File: src/rtl/key_pkg.sv
// key_pkg: shared selection width, reset codes and wrap-around increment helper
package key_pkg;
   localparam int SEL_W = 4;
   typedef logic [SEL_W-1:0] sel_t;
   localparam sel_t MODE_RESET = '0;
   localparam sel_t LED_RESET  = '0;
   function automatic sel_t wrap_inc(input sel_t v, input sel_t last);
      return (v == last) ? '0 : v + sel_t'(1);
   endfunction
endpackage

File: src/rtl/key_debounce.sv
// key_debounce: 2-flop synchronizer plus counter debounce with registered press pulse
module key_debounce #(
   parameter int DEBOUNCE_CYCLES = 1000000
) (
   input  logic clk,
   input  logic rst_n,
   input  logic key_n,
   output logic level,
   output logic press
);
   localparam int CW = $clog2(DEBOUNCE_CYCLES);
   logic [1:0]    sync;
   logic [CW-1:0] cnt;
   logic          settle;
   assign settle = (sync[1] != level) && (cnt == CW'(DEBOUNCE_CYCLES - 1));
   // bring the raw key into the clock domain; released level on reset
   always_ff @(posedge clk or negedge rst_n)
      if (!rst_n) sync <= 2'b11;
      else sync <= {sync[0], key_n};
   // count while the synchronized level disagrees, accept it after the full window
   always_ff @(posedge clk or negedge rst_n)
      if (!rst_n) begin
         cnt   <= '0;
         level <= 1'b1;
         press <= 1'b0;
      end else begin
         cnt   <= (sync[1] == level || settle) ? '0 : cnt + CW'(1);
         level <= settle ? sync[1] : level;
         press <= settle && !sync[1];
      end
endmodule

File: src/rtl/key_mode_ctrl.sv
// key_mode_ctrl: debounced mode/LED push-buttons stepping the selector codes; KEY_LONG_PRESS_EN adds long-press reset
module key_mode_ctrl import key_pkg::*; #(
   parameter int DEBOUNCE_CYCLES   = 1000000,
   parameter int MODE_NUM          = 4,
   parameter int LED_NUM           = 8,
   parameter int LONG_PRESS_CYCLES = 100000000
) (
   input  logic             clk,
   input  logic             rst_n,
   input  logic             key_mode_n,
   input  logic             key_led_n,
   output logic [SEL_W-1:0] mode_select,
   output logic [SEL_W-1:0] led_select,
   output logic             sel_changed
);
   localparam sel_t MODE_LAST = sel_t'(MODE_NUM - 1);
   localparam sel_t LED_LAST  = sel_t'(LED_NUM - 1);
   logic mode_level, mode_press, led_level_unused, led_press, hold_fire;
   sel_t mode_nx, led_nx;
   key_debounce #(.DEBOUNCE_CYCLES(DEBOUNCE_CYCLES)) u_mode (
      .clk(clk), .rst_n(rst_n), .key_n(key_mode_n), .level(mode_level), .press(mode_press)
   );
   key_debounce #(.DEBOUNCE_CYCLES(DEBOUNCE_CYCLES)) u_led (
      .clk(clk), .rst_n(rst_n), .key_n(key_led_n), .level(led_level_unused), .press(led_press)
   );
`ifdef KEY_LONG_PRESS_EN
   localparam int HW = $clog2(LONG_PRESS_CYCLES + 1);
   logic [HW-1:0] hold_cnt;
   // count debounced-low cycles of the mode key, parking one past the trigger value
   always_ff @(posedge clk or negedge rst_n)
      if (!rst_n) hold_cnt <= '0;
      else hold_cnt <= mode_level ? '0 :
                       (hold_cnt == HW'(LONG_PRESS_CYCLES)) ? hold_cnt : hold_cnt + HW'(1);
   assign hold_fire = !mode_level && (hold_cnt == HW'(LONG_PRESS_CYCLES - 1));
`else
   logic mode_level_unused;
   assign mode_level_unused = mode_level;
   assign hold_fire = 1'b0;
`endif
   // long-press reset beats a mode press, which beats an LED press
   always_comb begin
      mode_nx = hold_fire ? MODE_RESET :
                mode_press ? wrap_inc(mode_select, MODE_LAST) : mode_select;
      led_nx  = (hold_fire || mode_press) ? LED_RESET :
                led_press ? wrap_inc(led_select, LED_LAST) : led_select;
   end
   // selection registers and change pulse
   always_ff @(posedge clk or negedge rst_n)
      if (!rst_n) begin
         mode_select <= MODE_RESET;
         led_select  <= LED_RESET;
         sel_changed <= 1'b0;
      end else begin
         mode_select <= mode_nx;
         led_select  <= led_nx;
         sel_changed <= (mode_nx != mode_select) || (led_nx != led_select);
      end
endmodule

File: config.mk
export PLATFORM = asap7
export DESIGN_NAME = key_mode_ctrl
export DESIGN_NICKNAME = d
export VERILOG_FILES = /design/src/rtl/key_pkg.sv /design/src/rtl/key_debounce.sv /design/src/rtl/key_mode_ctrl.sv
export SDC_FILE = /design/constraint.sdc
export NUM_CORES = 1
export LEC_CHECK = 0
export BUFFER_PORTS_ARGS = -buffer_cell BUFx2_ASAP7_75t_R
export CORE_ASPECT_RATIO = 1.4
export CORE_MARGIN = 1.2
export CORE_UTILIZATION = 30
export CORNER = BC
export DETAILED_ROUTE_END_ITERATION = 10
export HOLD_SLACK_MARGIN = 12.0
export PLACE_DENSITY = 0.52
export SKIP_CTS_REPAIR_TIMING = 1
export SLEW_MARGIN = 20
export SYNTH_ARGS = -nofsm -noshare
export SYNTH_HDL_FRONTEND = slang
export SYNTH_SLANG_ARGS = --single-unit
export TNS_END_PERCENT = 1
File: constraint.sdc
# times in ps, capacitances in fF
create_clock -name clk -period 340 [get_ports clk]
set_clock_uncertainty 5 [all_clocks]
set_input_delay 17 -clock clk [delete_from_list [all_inputs] [get_ports clk]]
set_output_delay 17 -clock clk [all_outputs]
set_load 0.5 [all_outputs]
==> run metrics, run 1 <==
Mean Syn Cell Area=0.1617 sq um; R2R Setup Slk=around 85 ps; slew margin rel.=24.52%; synthesized cell area=between 30 and 40 sq um; crit path max fanout=8; routed length on M2=approximately 250 um; CTS Root Cell=BUFx4; drt pass-1 iters=3; Synth Flop Type=DFFASRHQNx1; Core ar.=127.2 sq um; Starting Density=31.02%; post-route ant nets=0; first-pass GRT wire length=1018 um; CTS buffer count=9; Final Hold Vio Count=0; warnings from Yosys=1; worst r2r path cells=5; CTS tree=done; DR WL M4=roughly 19 um; max-slew violations=0; Clock transition at path regs=about 16 ps; slowest stage delay, CP=around 55 ps; crit path launch type=flop; Pwr Density=a little over 8000 nW/um^2; Layout area overhead=20.92%; most common cell in the netlist=DFFASRHQNx1; CP Capture Type=flop; min Tclk post-route=approximately 260 ps; Crit path required time=about 370 ps; status=complete, no violations; Die H=approximately 16 um; routed wl M3=326 um; slew at the pin closest to its max-slew limit=about 240 ps; worst path cell trace=OR5x1, OR5x1, OR3x1, XOR2x2, AND2x4; Residual DRC=0; Die Area=approximately 190 sq um; Placed Instances=404; part of the cycle the worst path needs=about three quarters; Final GP Congestion=0.5311; Ports=13; GR Overflow Total=0; final layout net count=around 330; Layout Utilization=a little under two fifths; Worst VDD drop=around 3.1 mV; Clock Latency Late Sink=between 40 and 50 ps; reg-to-reg startpoint=u_mode.cnt[0]; antenna cells=0; Synth top area share=a little over half; final setup vio count=0; most used cell, CP=OR5x1; Post-synth ARST share=100.0%; share of layout cells above drive strength 1=about a quarter; cell type contributing the most total cell area after synthesis=DFFASRHQNx1; Fillers=637; Synth area leaders=DFFASRHQNx1 (55%), AND3x1 (6.4%), NAND2x1 (5.1%); unrepaired setup endpoints after global routing=false; critical path class=flop to flop; Final HPWL DP=between 400 and 500 um; average vias per placed instance=around 5.5; Die Wd=~12 um; Sink Count=between 50 and 60; arrival time at the worst endpoint=283 ps; leakage=0.02020 uW; flops & latches, synth=57; synth unique cells=29; Non-Filler Instances=approximately 430; routed wire length=around 600 um; Hold WC Path Type=input pin to asynchronous set/reset pin; Max-Cap Viols=0; reg-to-reg endpoint=u_mode.cnt[13]; routed len/inst=around 1.4 um; Max Fclk=about 4000 MHz; Syn Inst Count=approximately 240; number of port buffers=12; gr usage total=3.995%; std cell rows=49; setup tns final=0 ps; largest net degree at the start of global routing=58; vias in the first global route=about 2,300; Initial DRC Count=34; post-synthesis sequential area ratio=between 50% and 60%; Vias=about 2,400; CTS H-tree lvls=3; Post-synth top cells=DFFASRHQNx1 (57), AND3x1 (29), NAND2x1 (23); CP max stage cell=OR5x1; CTS Buffer Depth=2
per-layer routing:
layer  vias to the layer above  global-route usage (%)  part of all wire, %
M3                          47                   8.032                   53
M5                           0                   1.708                  2.9
M1                         951                       -                    -
M2                        1378                   8.573                   40
M4                          15                   1.198                  3.1
M7                           -                       0                    0
M6                           0                       0                    0
where the power goes:
part           internal [uW]  switching [uW]
logic                   8.15            16.3
clock network            111             103
registers                147            3.63
state kept, by name (all words and copies together) (netlist names), 2 cells and up:
signal,cells
u_mode.cnt,20
mode_select,4
u_led.cnt,20
u_mode.sync,2
led_select,4
u_led.sync,2
logic make-up (layout without fill, tap and decap cells):
kind of cell	count (synthesis)	after routing	share of synthesized area, %
AND/OR/NAND/NOR	129	129	31.15
flip-flops	57	57	54.77
buffers and inverters	28	61	3.917
AO/OA/AOI/OAI	15	15	4.324
XOR/XNOR	14	14	5.728
other	1	57	0.1109
critical path: cells and delay by family, from the launching register on:
kind             cells  cell delay [ps]
flip-flops           1               54
XOR/XNOR             1               28
AND/OR/NAND/NOR      4              155
layout by cell type, fill, tap and decap left out, types with 2 or more instances in the layout:
cell type / n
AND2x2: 8
AND2x4: 3
AND3x1: 29
AND3x2: 4
AND4x1: 5
AND5x1: 8
BUFx12: 2
BUFx2: 23
BUFx4: 9
DFFASRHQNx1: 57
INVx1: 21
INVx3: 2
INVx4: 2
NAND2x1: 23
NOR2x1: 7
OA211x2: 2
OAI21x1: 10
OR2x2: 11
OR3x1: 12
OR3x2: 2
OR4x1: 10
OR5x1: 5
TIEHIx1: 57
XNOR2x2: 6
XOR2x2: 7
stage by stage:
step / area [sq um] / setup slack (ps) / power (uW) / hold slack [ps]
6_report: 47.71 / 84.97 / 389.8 / 0.8014
5_1_grt: 47.71 / 79.49 / 404.0 / 18.89
4_1_cts: 46.90 / 85.96 / 392.3 / -37.75
3_5_place_dp: 45.10 / 87.64 / 176.6 / 13.15
3_3_place_gp: 45.10 / 90.26 / 176.3 / 13.08
2_1_floorplan: 41.90 / 100.1 / 169.6 / -13.79
how the worst max path moves through the flow:
stage | from | endpoint | slack (ps)
after global placement | u_mode.cnt[0] | u_mode.cnt[13] | 90
after floorplan | u_mode.cnt[0] | u_mode.cnt[13] | 100
after CTS | u_mode.cnt[0] | u_mode.cnt[13] | 86
final | u_mode.cnt[0] | u_mode.cnt[13] | 85
after detailed placement | u_mode.cnt[0] | u_mode.cnt[13] | 88
after global routing | u_mode.cnt[0] | u_mode.cnt[13] | 79
final cells by class:
type | instances | area [sq um] | share of cell area [%]
multi-input combinational | 158 | 16.26 | 34.08
tap | 98 | 2.858 | 5.990
sequential | 57 | 21.61 | 45.29
inverter | 21 | 0.9185 | 1.925
clock inverter | 5 | 0.4228 | 0.8863
tie | 57 | 2.493 | 5.226
timing repair buffer | 24 | 1.764 | 3.698
clock buffer | 11 | 1.385 | 2.903
Power figures use the tool's default switching activity.
==> inputs of run 2 (changes only) <==
--- a/config.mk
+++ b/config.mk
@@ -5,6 +5,7 @@
 export SDC_FILE = /design/constraint.sdc
 export NUM_CORES = 1
 export LEC_CHECK = 0
+export ABC_AREA = 1
 export BUFFER_PORTS_ARGS = -buffer_cell BUFx2_ASAP7_75t_R
 export CORE_ASPECT_RATIO = 1.4
 export CORE_MARGIN = 1.2
@@ -12,7 +13,7 @@
 export CORNER = BC
 export DETAILED_ROUTE_END_ITERATION = 10
 export HOLD_SLACK_MARGIN = 12.0
-export PLACE_DENSITY = 0.52
+export PLACE_DENSITY = 0.53
 export SKIP_CTS_REPAIR_TIMING = 1
 export SLEW_MARGIN = 20
 export SYNTH_ARGS = -nofsm -noshare
==> constraint.sdc (replaced) <==
# times in ps, capacitances in fF
create_clock -name clk -period 210 [get_ports clk]
set_clock_uncertainty 5 [all_clocks]
set_input_delay 10.5 -clock clk [delete_from_list [all_inputs] [get_ports clk]]
set_output_delay 10.5 -clock clk [all_outputs]
set_load 0.5 [all_outputs]
==> run metrics, run 2 <==
post-synthesis sequential area ratio=between 40% and 50%; Vias=2,890; commonest cells after routing, fill and taps aside=NOR2x1 (76), DFFASRHQNx1 (57), TIEHIx1 (57); Non-Filler Instances=approximately 560; critical path class=flop to flop; status=complete, no violations; Synth Flop Type=DFFASRHQNx1; final layout net count=447; part of the cycle the worst path needs=about nine tenths; number of port buffers=12; Most Crowded Layer GR=M3; setup tns final=0 ps; crit path max fanout=6; gr usage total=around 4.4%; Flop pwr share=between 30 and 40%; CTS Root Cell=BUFx4; switching power=around 190 uW; R2R Setup Slk=18 ps; synth unique cells=24; Final Hold Vio Count=0; routed len/inst=roughly 1.4 um; Clock Latency Late Sink=between 40 and 50 ps; Syn Inst Count=approximately 340; Pint=roughly 430 uW; M3 Track Usage GR=under 10%; CTS Buffer Depth=2; Crit. Startpoint=u_mode.cnt[0]; warnings from Yosys=1; Die H=17.63 um; Max-Cap Viols=0; Ports=13; flops & latches, synth=57; Initial DRC Count=31; antenna cells=0; final setup vio count=0; Crit path required time=approximately 240 ps; Core ar.=between 150 and 200 sq um; register area=roughly 22 sq um; Clock power frac=between 50% and 60%; Synth area leaders=DFFASRHQNx1 (43%), NOR2x1 (13%), NAND2x1 (9.5%); std cell rows=55; Synth top area share=43.50%; Fillers=approximately 830; Max Fclk=between 5000 and 6000 MHz; Sink Count=57; min Tclk post-route=192.4 ps; Die Wd=between 10 and 15 um; Post-synth ARST share=100.0%; unrepaired setup endpoints after global routing=false; Placed Instances=between 500 and 600; CTS H-tree lvls=3; slew margin rel.=between 70 and 80%; M2 Resource Use GR=under 10%; area of the multi-input gates=roughly 25 sq um; Starting Density=between 30% and 40%; CP Capture Type=flop; leakage=~0.027 uW; largest net degree at the start of global routing=30; Residual DRC=0; Clock transition at path regs=between 10 and 15 ps; GR Overflow Total=0; Hold WC Path Type=input pin to asynchronous set/reset pin; Sw Share=around 30%; slew at the pin closest to its max-slew limit=slightly below 70 ps; worst r2r path cells=6; routed wire length=789 um; synthesized cell area=between 40 and 50 sq um; Worst VDD drop=3.641 mV; reg-to-reg endpoint=u_mode.cnt[12]; CTS buffer count=9; arrival time at the worst endpoint=219 ps; drt pass-1 iters=2; reg-to-reg startpoint=u_mode.cnt[0]; Final GP Congestion=about 0.52; average vias per placed instance=5.198; post-route ant nets=0; Post-synth top cells=NOR2x1 (76), DFFASRHQNx1 (57), NAND2x1 (54); share of layout cells above drive strength 1=a little under a quarter; Final HPWL DP=slightly below 600 um; CTS tree=done; most common cell in the netlist=NOR2x1; Layout area overhead=19.20%; commonest non-fill, non-tap cell in the layout=NOR2x1; Pwr Density=between 10,000 and 15,000 nW/um^2; max-slew violations=0; Mean Syn Cell Area=between 0.1 and 0.15 sq um; crit path launch type=flop; grt M4 use=1.375%; top flop regs=u_led.cnt (20), u_mode.cnt (20); first-pass GRT wire length=around 1300 um; Die Area=between 200 and 250 sq um; vias in the first global route=about 2,900; cell type contributing the most total cell area after synthesis=DFFASRHQNx1; Comb power frac=approximately 8.4%
==> run 2: cell count changes in the layout (fill, tap and decap cells not counted), moves of 10 or more <==
cell,previous run,this run
INVx1,21,43
XOR2x2,7,19
BUFx3,1,13
NAND2x1,23,54
OR3x1,12,0
AND3x1,29,9
NOR2x1,7,76
OR2x2,11,1
==> run 2: cell families after synthesis <==
| logic type | synth area share [%] |
|---|---|
| AND/OR/NAND/NOR | 36.04 |
| buffers and inverters | 6.046 |
| flip-flops | 43.50 |
| AO/OA/AOI/OAI | 6.252 |
| other | 0.08805 |
| XOR/XNOR | 8.072 |
==> run 2: worst max path at each step <==
stage,endpoint,slack (ps)
after floorplan,u_led.cnt[14],33
after detailed placement,u_mode.cnt[12],19
after global routing,u_led.cnt[18],8
final,u_mode.cnt[12],18
after CTS,u_mode.cnt[12],16
after global placement,u_mode.cnt[12],22
==> run 2: layout make-up <==
| type | count | share of cell area [%] |
|---|---|---|
| Clock buffer | 12 | 2.462 |
| Clock inverter | 2 | 0.2462 |
| Inverter | 43 | 3.177 |
| Multi-Input combinational cell | 233 | 42.26 |
| Sequential cell | 57 | 36.49 |
| Tap cell | 110 | 5.417 |
| Tie cell | 57 | 4.211 |
| Timing Repair Buffer | 42 | 5.738 |
==> run 2: layer usage <==
| layer | vias to the layer above | routed length (um) |
|---|---|---|
| M7 | - | 0 |
| M6 | 0 | 0 |
| M5 | 0 | 18 |
| M1 | 1182 | - |
| M3 | 58 | 439 |
| M2 | 1631 | 302 |
| M4 | 19 | 28 |
==> run 2: stage by stage <==
step | hold WS, ps | cell area [sq um] | power (uW) | worst slack (ps) | util, %
after detailed placement | 6.971 | 56.51 | 297.3 | 19.04 | 35.24
after floorplan | -20.29 | 52.12 | 285.8 | 32.56 | -
after CTS | -44.33 | 58.12 | 624.1 | 16.39 | 36.24
final | 13.13 | 59.21 | 621.6 | 17.58 | 36.92
after global placement | 6.785 | 56.51 | 296.8 | 21.79 | 35.24
after global routing | 13.01 | 59.21 | 645.4 | 8.422 | 36.92
==> run 2: worst max-delay path, cell delays in order, from the launching register on <==
cell,delay [ps]
DFFASRHQNx1,53
NOR2x2,17
NAND2x2,16
BUFx3,20
NOR3x1,27
XOR2x2,31
NOR2x1,7
==> run 2: power groups by stage <==
| stage | Combinational, uW | Clock (uW) | Sequential [uW] |
|---|---|---|---|
| floorplan | 35.5 | 0 | 250 |
| global placement | 46.1 | 0 | 251 |
| detailed placement | 46.6 | 0 | 251 |
| CTS | 46.7 | 333 | 245 |
| global route | 55.9 | 345 | 245 |
| finish | 52.5 | 325 | 245 |
==> inputs of run 3 (changes only) <==
--- a/config.mk
+++ b/config.mk
@@ -13,6 +13,7 @@
 export CORNER = BC
 export DETAILED_ROUTE_END_ITERATION = 10
 export HOLD_SLACK_MARGIN = 12.0
+export MAX_ROUTING_LAYER = M5
 export PLACE_DENSITY = 0.53
 export SKIP_CTS_REPAIR_TIMING = 1
 export SLEW_MARGIN = 20
==> constraint.sdc (replaced) <==
# times in ps, capacitances in fF
create_clock -name clk -period 210 [get_ports clk]
set_clock_uncertainty 5 [all_clocks]
set_input_delay 10.5 -clock clk [delete_from_list [all_inputs] [get_ports clk]]
set_output_delay 10.5 -clock clk [all_outputs]
set_load 10 [all_outputs]
==> run metrics, run 3 (same netlist as run 2, synthesis figures left out) <==
Hold WC Path Type=input pin to flop; top flop regs=u_led.cnt (20), u_mode.cnt (20); final layout net count=around 450; commonest cells after routing, fill and taps aside=NOR2x1 (76), DFFASRHQNx1 (57), TIEHIx1 (57); slew margin rel.=about 78%; Residual DRC=0; Ports=13; routed len/inst=between 1 and 1.5 um; Final GP Congestion=0.5483; Crit path required time=237 ps; DR WL M4=roughly 26 um; drt pass-1 iters=2; Clock transition at path regs=around 15 ps; largest net degree at the start of global routing=30; Initial DRC Count=47; post-route ant nets=0; Clock Latency Late Sink=~46 ps; DR top layer=M5; Max Fclk=approximately 5200 MHz; gr usage total=approximately 5.8%; routed wl M3=~440 um; Die H=between 15 and 20 um; Die Wd=approximately 13 um; first-pass GRT wire length=1343 um; CTS H-tree lvls=3; min Tclk post-route=191.6 ps; unrepaired setup endpoints after global routing=false; CTS buffer count=9; setup tns final=0 ps; vias in the first global route=2,870; status=complete, no violations; CTS Root Cell=BUFx4; antenna cells=0; Layout area overhead=19.99%; Starting Density=30.97%; CTS tree=done; crit path launch type=flop; CP Capture Type=flop; Max-Cap Viols=0; Layout Utilization=between 30% and 40%; commonest non-fill, non-tap cell in the layout=NOR2x1; Core ar.=between 150 and 200 sq um; Sink Count=57; GR Overflow Total=0; average vias per placed instance=about 5.2; std cell rows=55; critical path class=flop to flop; Die Area=between 200 and 250 sq um; routed wire length=slightly below 800 um; Vias=2,925; Final HPWL DP=between 500 and 600 um; leakage=between 0.02 and 0.03 uW; Pwr Density=roughly 11,000 nW/um^2; Final Hold Vio Count=0; crit path max fanout=6; Power Total=roughly 670 uW; max-slew violations=0; Worst VDD drop=~4.9 mV; final setup vio count=0; slew at the pin closest to its max-slew limit=a little over 70 ps; CTS Buffer Depth=2; share of layout cells above drive strength 1=a little under a quarter; number of port buffers=12; arrival time at the worst endpoint=about 220 ps; part of the cycle the worst path needs=a little over 90%; routed length on M2=309 um
[run 3: changes by cell type in the layout (fill, tap and decap cells not counted), sizes merged]
cell  before  now
INV       45   46
BUF       54   56
[run 3: critical path, cell delays in order (launching register included)]
cell	delay (ps)
DFFASRHQNx1	53
NOR2x2	17
NAND2x2	15
BUFx3	20
NOR3x1	27
XOR2x2	31
NOR2x1	7
[run 3: power breakdown]
part | internal (uW) | switching [uW]
logic | 18.7 | 34.0
registers | 239 | 5.62
clock network | 211 | 160
total | 468 | 200
[run 3: layout make-up]
| cell class | count | area, sq um |
|---|---|---|
| fill | 820 | 100.8 |
| multi-input combinational | 233 | 25.02 |
| sequential | 57 | 21.61 |
| timing repair buffer | 43 | 3.470 |
| tap | 110 | 3.208 |
| tie | 57 | 2.493 |
| inverter | 43 | 1.881 |
| clock buffer | 13 | 1.691 |
| clock inverter | 3 | 0.2333 |
[run 3: final timing paths]
kind	from	slack, ps	endpoint	cells after the start
max reg2reg	u_mode.cnt[0]	18	u_mode.cnt[12]	6
max	u_mode.cnt[0]	18	u_mode.cnt[12]	6
min	key_mode_n	17	u_mode.sync[0]	6
max in group asynchronous	rst_n	136	u_led.sync[0]	6
min reg2reg	u_mode.sync[0]	26	u_mode.sync[1]	1
min in group asynchronous	rst_n	23	led_select[3]	6
[run 3: stage by stage]
stage,area (sq um),hold slack (ps),cells,setup slack [ps]
after floorplan,52.12,-20.29,399,32.56
after global placement,56.51,6.746,527,21.56
after detailed placement,56.51,6.850,527,20.04
after CTS,58.44,-44.21,543,17.41
after global routing,59.60,15.39,559,11.52
final,59.60,17.33,559,18.40
[run 3: per-layer routing]
metal  track usage (%)  vias up
M1                   -     1186
M2               8.759     1672
M3               9.918       50
M4               1.258       17
M5               1.718        0
M6                   -        0
M7                   -        -
